<file path="config.mk">
export PLATFORM = ihp-sg13g2
export DESIGN_NAME = md_unit_flat
export DESIGN_NICKNAME = d
export VERILOG_FILES = /design/src/rtl/md_unit_pkg.sv /design/src/rtl/md_unit_if.sv /design/src/rtl/md_iter_core.sv /design/src/rtl/md_unit.sv /design/src/flat_wrapper.sv
export SDC_FILE = /design/constraint.sdc
export NUM_CORES = 1
export LEC_CHECK = 0
export ABC_AREA = 1
export BUFFER_PORTS_ARGS = -buffer_cell sg13g2_buf_4
export CAP_MARGIN = 20
export CORE_UTILIZATION = 67
export CTS_BUF_LIST = sg13g2_buf_8
export DETAILED_ROUTE_END_ITERATION = 10
export HOLD_SLACK_MARGIN = 0.02
export PLACE_DENSITY = 0.95
export SLEW_MARGIN = 40
export SYNTH_ARGS = -nofsm -noshare
export SYNTH_HDL_FRONTEND = slang
export SYNTH_SLANG_ARGS = --single-unit
</file>
<file path="constraint.sdc">
create_clock -name clk -period 10.49 [get_ports clk]
set_input_delay 2.6225 -clock clk [delete_from_list [all_inputs] [get_ports clk]]
set_output_delay 2.6225 -clock clk [all_outputs]
set_load 0.01 [all_outputs]
</file>
<file path="src/rtl/md_unit_pkg.sv">
// Shared constants for the multiply/divide unit: MIPS funct codes and FSM states.
package md_unit_pkg;

  localparam logic [5:0] FUNC_MULT  = 6'h18;
  localparam logic [5:0] FUNC_MULTU = 6'h19;
  localparam logic [5:0] FUNC_DIV   = 6'h1A;
  localparam logic [5:0] FUNC_DIVU  = 6'h1B;

  typedef enum logic [1:0] {
    ST_IDLE = 2'b00,
    ST_CALC = 2'b01,
    ST_FIX  = 2'b10,
    ST_DONE = 2'b11
  } md_state_t;

  function automatic logic func_valid(input logic [5:0] f);
    return (f == FUNC_MULT) || (f == FUNC_MULTU) || (f == FUNC_DIV) || (f == FUNC_DIVU);
  endfunction

endpackage

</file>
<file path="src/rtl/md_unit_if.sv">
// Request/result bundle between the EX stage and md_unit.
interface md_unit_if #(
  parameter int unsigned XLEN = 32
) ();

  logic            start;
  logic [5:0]      func;
  logic [XLEN-1:0] A;
  logic [XLEN-1:0] B;
  logic            cancel;
  logic            busy;
  logic            stall;
  logic            done;
  logic [XLEN-1:0] hi;
  logic [XLEN-1:0] lo;

  modport master (
    output start, func, A, B, cancel,
    input  busy, stall, done, hi, lo
  );

  modport slave (
    input  start, func, A, B, cancel,
    output busy, stall, done, hi, lo
  );

endinterface

</file>
<file path="src/rtl/md_iter_core.sv">
// Iteration datapath: 2*XLEN accumulator/remainder register with one XLEN-bit
// shift-add (multiply) or restoring shift-subtract (divide) step per enable.
module md_iter_core #(
  parameter int unsigned XLEN = 32
) (
  input  logic              clk,
  input  logic              resetn,
  input  logic              load,
  input  logic              step,
  input  logic              div,
  input  logic [XLEN-1:0]   a_mag,
  input  logic [XLEN-1:0]   b_mag,
  output logic [2*XLEN-1:0] acc
);

  logic [XLEN-1:0]   m;
  logic [XLEN:0]     tmp;
  logic [XLEN:0]     diff;
  logic [XLEN:0]     sum;
  logic [2*XLEN-1:0] acc_nx;

  always_comb begin
    tmp  = acc[2*XLEN-1:XLEN-1];
    diff = tmp - {1'b0, m};
    sum  = {1'b0, acc[2*XLEN-1:XLEN]} + (acc[0] ? {1'b0, m} : '0);
    if (div) begin
      // Negative trial difference restores the shifted partial remainder.
      acc_nx = diff[XLEN] ? {tmp[XLEN-1:0], acc[XLEN-2:0], 1'b0}
                          : {diff[XLEN-1:0], acc[XLEN-2:0], 1'b1};
    end else begin
      acc_nx = {sum, acc[XLEN-1:1]};
    end
  end

  always_ff @(posedge clk or negedge resetn) begin
    if (!resetn) begin
      m   <= '0;
      acc <= '0;
    end else if (load) begin
      m   <= div ? b_mag : a_mag;
      acc <= {{XLEN{1'b0}}, (div ? a_mag : b_mag)};
    end else if (step) begin
      acc <= acc_nx;
    end
  end

endmodule

</file>
<file path="src/rtl/md_unit.sv">
// Iterative MULT/MULTU/DIV/DIVU unit producing HI/LO; owns FSM, counter, sign fix.
// Optional MD_FAST_MUL_EN: multiplies complete through a single-cycle product.
module md_unit
  import md_unit_pkg::*;
#(
  parameter int unsigned XLEN  = 32,
  parameter int unsigned CNT_W = 6
) (
  input  logic     clk,
  input  logic     resetn,
  md_unit_if.slave bus
);

  md_state_t state, state_nx;

  logic [CNT_W-1:0]  cnt;
  logic              op_div;
  logic              sign_q;
  logic              sign_r;
  logic              bzero;
  logic              busy_q;
  logic              done_q;
  logic [XLEN-1:0]   hi_q;
  logic [XLEN-1:0]   lo_q;

  logic              accept;
  logic              fast_hit;
  logic              load;
  logic              step;
  logic              commit;
  logic              core_div;
  logic              sa;
  logic              sb;
  logic [XLEN-1:0]   a_mag;
  logic [XLEN-1:0]   b_mag;
  logic [2*XLEN-1:0] acc;
  logic [2*XLEN-1:0] prod_fix;
  logic [2*XLEN-1:0] fast_prod;
  logic [XLEN-1:0]   q_mag;
  logic [XLEN-1:0]   r_mag;
  logic [XLEN-1:0]   res_hi;
  logic [XLEN-1:0]   res_lo;

  assign accept = bus.start & (state == ST_IDLE) & func_valid(bus.func) & ~bus.cancel;
  assign sa     = ~bus.func[0] & bus.A[XLEN-1];
  assign sb     = ~bus.func[0] & bus.B[XLEN-1];
  assign a_mag  = sa ? -bus.A : bus.A;
  assign b_mag  = sb ? -bus.B : bus.B;

`ifdef MD_FAST_MUL_EN
  logic [2*XLEN-1:0] fast_mag;
  assign fast_hit  = accept & ~bus.func[1];
  assign fast_mag  = {{XLEN{1'b0}}, a_mag} * {{XLEN{1'b0}}, b_mag};
  assign fast_prod = (sa ^ sb) ? -fast_mag : fast_mag;
`else
  assign fast_hit  = 1'b0;
  assign fast_prod = '0;
`endif

  always_ff @(posedge clk or negedge resetn) begin
    if (!resetn) state <= ST_IDLE;
    else         state <= state_nx;
  end

  always_comb begin
    state_nx = state;
    case (state)
      ST_IDLE: if (accept) state_nx = fast_hit ? ST_DONE : ST_CALC;
      ST_CALC: begin
        if (bus.cancel)                       state_nx = ST_IDLE;
        else if (cnt == CNT_W'(XLEN - 1))     state_nx = ST_FIX;
      end
      ST_FIX:  state_nx = bus.cancel ? ST_IDLE : ST_DONE;
      ST_DONE: state_nx = ST_IDLE;
      default: state_nx = ST_IDLE;
    endcase
  end

  always_comb begin
    load   = 1'b0;
    step   = 1'b0;
    commit = 1'b0;
    case (state)
      ST_IDLE: load   = accept & ~fast_hit;
      ST_CALC: step   = ~bus.cancel;
      ST_FIX:  commit = ~bus.cancel;
      default: ;
    endcase
  end

  // Operation type must reach the core on the load edge, before op_div is registered.
  assign core_div = load ? bus.func[1] : op_div;

  md_iter_core #(
    .XLEN(XLEN)
  ) u_core (
    .clk   (clk),
    .resetn(resetn),
    .load  (load),
    .step  (step),
    .div   (core_div),
    .a_mag (a_mag),
    .b_mag (b_mag),
    .acc   (acc)
  );

  assign prod_fix = sign_q ? -acc : acc;
  assign q_mag    = acc[XLEN-1:0];
  assign r_mag    = acc[2*XLEN-1:XLEN];

  // A zero divisor leaves the raw dividend in the remainder; sign_r restores A exactly.
  always_comb begin
    if (op_div) begin
      res_lo = bzero ? '1 : (sign_q ? -q_mag : q_mag);
      res_hi = sign_r ? -r_mag : r_mag;
    end else begin
      res_hi = prod_fix[2*XLEN-1:XLEN];
      res_lo = prod_fix[XLEN-1:0];
    end
  end

  always_ff @(posedge clk or negedge resetn) begin
    if (!resetn) begin
      cnt    <= '0;
      op_div <= 1'b0;
      sign_q <= 1'b0;
      sign_r <= 1'b0;
      bzero  <= 1'b0;
      busy_q <= 1'b0;
      done_q <= 1'b0;
      hi_q   <= '0;
      lo_q   <= '0;
    end else begin
      busy_q <= (state_nx == ST_CALC) || (state_nx == ST_FIX);
      done_q <= commit | fast_hit;
      cnt    <= step ? cnt + 1'b1 : '0;
      if (load) begin
        op_div <= bus.func[1];
        sign_q <= sa ^ sb;
        sign_r <= sa;
        bzero  <= (bus.B == '0);
      end
      if (commit) begin
        hi_q <= res_hi;
        lo_q <= res_lo;
      end else if (fast_hit) begin
        hi_q <= fast_prod[2*XLEN-1:XLEN];
        lo_q <= fast_prod[XLEN-1:0];
      end
    end
  end

  assign bus.busy  = busy_q;
  assign bus.done  = done_q;
  assign bus.stall = busy_q | accept;
  assign bus.hi    = hi_q;
  assign bus.lo    = lo_q;

endmodule

</file>
<file path="src/flat_wrapper.sv">
// flat-port wrapper written by rule: the top's interface ports become plain ports
module md_unit_flat import md_unit_pkg::*;
#(
  parameter int unsigned XLEN  = 32,
  parameter int unsigned CNT_W = 6
)
  (clk, resetn, bus_start, bus_func, bus_A, bus_B, bus_cancel, bus_busy, bus_stall, bus_done, bus_hi, bus_lo);
  md_unit_if #(.XLEN(XLEN)) bus_i ();
  input  logic clk;
  input  logic resetn;
  input wire logic [$bits(bus_i.start)-1:0] bus_start;
  input wire logic [$bits(bus_i.func)-1:0] bus_func;
  input wire logic [$bits(bus_i.A)-1:0] bus_A;
  input wire logic [$bits(bus_i.B)-1:0] bus_B;
  input wire logic [$bits(bus_i.cancel)-1:0] bus_cancel;
  output wire logic [$bits(bus_i.busy)-1:0] bus_busy;
  output wire logic [$bits(bus_i.stall)-1:0] bus_stall;
  output wire logic [$bits(bus_i.done)-1:0] bus_done;
  output wire logic [$bits(bus_i.hi)-1:0] bus_hi;
  output wire logic [$bits(bus_i.lo)-1:0] bus_lo;
  assign bus_i.start = bus_start;
  assign bus_i.func = bus_func;
  assign bus_i.A = bus_A;
  assign bus_i.B = bus_B;
  assign bus_i.cancel = bus_cancel;
  assign bus_busy = bus_i.busy;
  assign bus_stall = bus_i.stall;
  assign bus_done = bus_i.done;
  assign bus_hi = bus_i.hi;
  assign bus_lo = bus_i.lo;
  md_unit #(.XLEN(XLEN), .CNT_W(CNT_W)) u_core (.clk(clk), .resetn(resetn), .bus(bus_i));
endmodule
</file>
Word level (Yosys, flattened, before mapping). Index checks and enable logic that the tools add are counted.

Bits in registers: 174. Logic and storage cells: 73.

$add $sub $neg: 8. Equality and inequality tests: 10. Muxes and demuxes: 27. Bitwise gates (word level): 9. Reduce and logical (&&, ||, !) cells: 7.

Operator list (count): 2-to-1 mux 32 bit (12); 2-to-1 mux 64 bit (5); negation 32 bit (4); negation 64 bit (1); adder 32 x 32 -> 33 bit (1); subtractor 33 x 32 -> 33 bit (1); logical NOT 32 bit (1); == test 6 x 5 -> 1 bit (second input constant) (5); 2-to-1 mux 2 bit (4); case mux 2 bit (4 select lines) (1); adder 6 x 1 -> 6 bit (second input constant) (1); == test 2 bit (second input constant) (3); 2-to-1 mux 6 bit (1); AND 1 bit (5); == test 2 x 1 -> 1 bit (second input constant) (2); logical OR 1 bit (4); 2-to-1 mux 1 bit (4); logical NOT 2 bit (1); inverter 1 bit (2); nonzero test 2 bit (1); OR 1 bit (1); XOR 1 bit (1).

Logic depth before layout (Yosys ltp).
Depth after elaboration: 11. Depth in mapped cells: 48. Mapped depth without buffers: 46.

By module. Synthesis repeated with hierarchy kept, for this count alone.

Cells, all modules: 2149. Area total of the unflattened synthesis: 25705.2 µm².

By module, submodules not included: md_iter_core (instances 1, cells each 1314, area each 15173.6 µm², seq. area each 4702.9 µm²); md_unit (instances 1, cells each 835, area each 10531.6 µm², seq. area each 3821.1 µm²).

Worst setup path before layout. Ideal clock, no wire load.

Path type: input port to output port. Start point: in bus_func[4]. End point: out bus_stall. Data arrival time: 3.444 ns. Slack: 4.424 ns. Stages on the path: 8. Cells stage by stage: inv_1 nor3_1 nor2b_1 buf_1 inv_1 buf_1 buf_1 nand2b_1.

Cells in the longest elaborated chain, start to end: 7.

RTL lines: start: declaration (RTL line flat_wrapper.sv:12) `input wire logic [$bits(bus_i.func)-1:0] bus_func;`; == test 6 x 5 -> 1 bit (RTL line md_unit_pkg.sv:17) `return (f == FUNC_MULT) || (f == FUNC_MULTU) || (f == FUNC_DIV) || (f == FUNC_DIVU);`; logical OR 1 bit (2 in series) (RTL line md_unit_pkg.sv:17); logical OR 1 bit (*) (RTL line md_unit_pkg.sv:17); AND 1 bit (*) (2 in series) (RTL line md_unit.sv:44) `assign accept = bus.start & (state == ST_IDLE) & func_valid(bus.func) & ~bus.cancel;`; OR 1 bit (*) (RTL line md_unit.sv:155) `assign bus.stall = busy_q | accept;`; end: declaration (RTL line flat_wrapper.sv:17) `output wire logic [$bits(bus_i.stall)-1:0] bus_stall;`.

Mark *: on every way between the ends. The rest lies on a longest branch, timed or not.

Final worst setup path.
Start point: in bus_B[0]. End point: reg u_core.u_core.m[31].

Cells in the longest elaborated chain, start to end: 3.

RTL lines: start: declaration (RTL line flat_wrapper.sv:14) `input wire logic [$bits(bus_i.B)-1:0] bus_B;`; negation 32 bit (RTL line md_unit.sv:48) `assign b_mag = sb ? -bus.B : bus.B;`; 2-to-1 mux 32 bit (RTL line md_unit.sv:48); 2-to-1 mux 32 bit (RTL line md_iter_core.sv:40) `m <= div ? b_mag : a_mag;`; end signal: assignment (RTL line md_iter_core.sv:40); end: declaration (RTL line md_iter_core.sv:16) `logic [XLEN-1:0] m;`.

Every way passes these cells. A chain may end at the register's enable or synchronous reset.

==> impl_results.md <==
- Status: complete, but fails checks
- Failing checks: max-fanout violations
- Boundary Pins: between 100 and 150
- CP dominant cell by count: inv_1
- Final hold vios: 0
- Post-synthesis compound-gate area fraction: roughly a fifth
- Setup TNS: 0 ns
- WP data arrival: 6.32 ns
- Critical path startpoint category: input pin
- Number of synthesized register bits: between 150 and 200
- Postcts setup bufs: 0
- Critical path class: input pin to flop
- Number of buffers on the longest clock path: 3
- Drt first pass iters: 5
- Post-route ant nets: 0
- Required time of the critical path: 10.69 ns
- H-tree depth: 5
- Antenna violations before repair: 0
- Leakage power: 716 nW
- Worst-Margin Slew: approximately 0.45 ns
- CTS tree: built
- Fin Clk Skew: about 0.0087 ns
- Max-fanout violation count: 1
- R2R setup slack: a little over 6 ns
- Number of global-route vias before repair: approximately 15,000
- Clk root buf: buf_8
- # DRC: 0
- Critical path origin: bus_B[0]
- First-pass GRT wire length: between 90,000 and 100,000 µm
- Clock period minus worst slack: between 6 and 7 ns
- Pwr dens: slightly below 100 nW/µm²
- Synthesis warning total: 1
- Worst min path class: flop to flop
- R2r endpoint: u_core.u_core.acc[58]
- Hpwl dp: between 40,000 and 50,000 µm
- Share of layout cells above drive strength 1: approximately a tenth
- Fin Hold WS: 0.293 ns
- Syn nets: between 2,000 and 2,500
- Slew Limit Fails: 0
- Reg2reg start: u_core.u_core.acc[31]
- Inst Count DP: roughly 2,200
- Max_slew headroom: 82.0%
- Commonest cells after routing, fill and taps aside: 311 x nand2_1, 231 x inv_1, 208 x a21oi_1
- Grt ovf: 0
- RSZ-0062 raised after global routing: false
- Hold_buf cts: 0
- Post-layout net count: between 2,000 and 2,500
- Fmax achieved: 163 MHz
- Core area: roughly 36,000 µm²
- R2R depth: 44
- Die area: about 50,000 µm²
- Largest family of logic cells by synthesized area: simple AND/OR/NAND/NOR gates
- Final period util: between 50% and 60%
- Commonest non-fill, non-tap cell in the layout: nand2_1
- DR iter-0 viols: around 1,400
- Max-cap viol count: 0
- Finished Layout Cells: 2,242
- Well tap count: 0
- Avg WL per Cell: 27.7 µm
- GPL Wtd Cong: 0.550
- Initial Util: 68.1%
- Distinct cells, synth: 34
- Resize count post-CTS: 0
- Critical Path Fanout Max: 3
- Post-synthesis xor/xnor area fraction: 7.60%
- Top FF cell, synth: dfrbpq_1
- Clk sinks: between 150 and 200
- Multiplexer share of the synthesized area: 0%
- Final wirelength: approximately 62,000 µm
- Peak supply drop: about 2.7 mV
- Die Wd: 227 µm
- Die Y: about 230 µm
- Mapped Area: around 25,000 µm²
- Setup violators final: 0
- Delay of the slowest cell on the worst path: roughly 0.17 ns
- Register area share after synthesis: 34.6%
- Num CTS Buffers: 49
- CP max stage cell: nor4_2
- Critical path capture point type: flop
- Tot GR Track Use: 15.8%
- Synth Instances: ~2,000
- PortBufs: 140
- Antenna cell count: 0
- Largest net degree at the start of global routing: 17
- Routed vias: 15,325
- Area delta synth->final: 13.2%
- Clock transition at path regs: 0.03 ns
- Vias/cell: approximately 6.8
- Skew-Pair Late Insertion Delay: 0.31 ns
- Simple-gate share of the synthesized area: 27.7%
- Setup crit end: u_core.u_core.m[31]
- # rows: 50
- Mapped Avg Cell Area: 12.2 µm²
[sequential cells by signal, summed over array words and instances (netlist names), 2 cells and up]
name,flops
u_core.bus.lo,32
u_core.u_core.m,32
u_core.u_core.acc,64
u_core.cnt,6
u_core.state,2
u_core.bus.hi,32
[worst max-delay path: cells and delay by family]
family / cells / cell delay (ns)
buffers and inverters: 10 / 0.66
and+or+nand+nor: 21 / 2.71
AOI/OAI and AO/OA: 3 / 0.34
[area by class of cell]
class                      count  area, µm²
multi-input combinational   1478      13700
sequential                   174       8520
fill                        1539       8300
timing repair buffer         297       3170
inverter                     230       1290
clock buffer                  49       1160
clock inverter                14       76.2
[metal layers]
metal / global-route usage (%) / wire length (µm)
Metal5: 0 / 186
Metal3: 22.9 / 25200
Metal2: 39.8 / 28400
Metal4: 2.40 / 8280
[cells by family after synthesis]
logic type / Yosys count
buf+inv: 373
flops: 174
simple gates: 834
compound gates: 515
xor+xnor: 129
[worst min-delay path by stage]
stage                  endpoint  cells past startpoint              from  slack, ns
6_report          u_core.cnt[0]                      1     u_core.cnt[0]       0.29
5_1_grt        u_core.bus.hi[9]                      2  u_core.bus.hi[9]       0.31
4_1_cts           u_core.cnt[0]                      1     u_core.cnt[0]       0.29
2_1_floorplan     u_core.cnt[0]                      1     u_core.cnt[0]       0.25
3_3_place_gp      u_core.cnt[0]                      1     u_core.cnt[0]       0.26
3_5_place_dp   u_core.bus.hi[9]                      2  u_core.bus.hi[9]       0.29
[synthesized netlist by cell type, types with 2 or more instances]
| cell | n | area, µm² |
|---|---|---|
| nor2_2 | 16 | 174 |
| nand2_1 | 311 | 2260 |
| a22oi_1 | 64 | 694 |
| nor2b_1 | 32 | 290 |
| inv_2 | 11 | 79.8 |
| a21o_1 | 16 | 203 |
| and2_1 | 4 | 36.3 |
| nand4_1 | 10 | 109 |
| nand3_1 | 112 | 1020 |
| dfrbpq_1 | 174 | 8520 |
| inv_1 | 217 | 1180 |
| xor2_1 | 30 | 435 |
| and3_1 | 5 | 63.5 |
| o21ai_1 | 201 | 1820 |
| xnor2_1 | 99 | 1440 |
| nor3_1 | 70 | 635 |
| nor4_1 | 3 | 32.7 |
| nor3_2 | 3 | 49.0 |
| a221oi_1 | 21 | 305 |
| nand2_2 | 11 | 120 |
| a21oi_2 | 5 | 72.6 |
| buf_1 | 118 | 856 |
| nor2_1 | 189 | 1370 |
| nand2b_1 | 56 | 508 |
| buf_2 | 18 | 163 |
| buf_4 | 5 | 72.6 |
| a21oi_1 | 208 | 1890 |
| or2_1 | 2 | 18.1 |
| nand3b_1 | 9 | 114 |
[power by group]
group	internal [mW]	total, mW	switching, mW
Clock	0.346	0.561	0.214
Combinational	0.375	1.05	0.672
Sequential	1.01	1.11	0.0998
Total	1.73	2.72	0.985
[metrics by stage]
step / setup WS [ns] / utilization [%] / total power [mW] / cell area, µm²
after global routing: 4.11 / 77.1 / 2.85 / 27900
after CTS: 4.44 / 77.1 / 2.68 / 27900
after global placement: 4.50 / 73.7 / 2.06 / 26700
after floorplan: 4.42 / - / 1.87 / 24700
after detailed placement: 4.40 / 73.7 / 2.11 / 26700
final: 4.37 / 77.1 / 2.72 / 27900
Note: power is estimated with default switching activity, not from simulation.
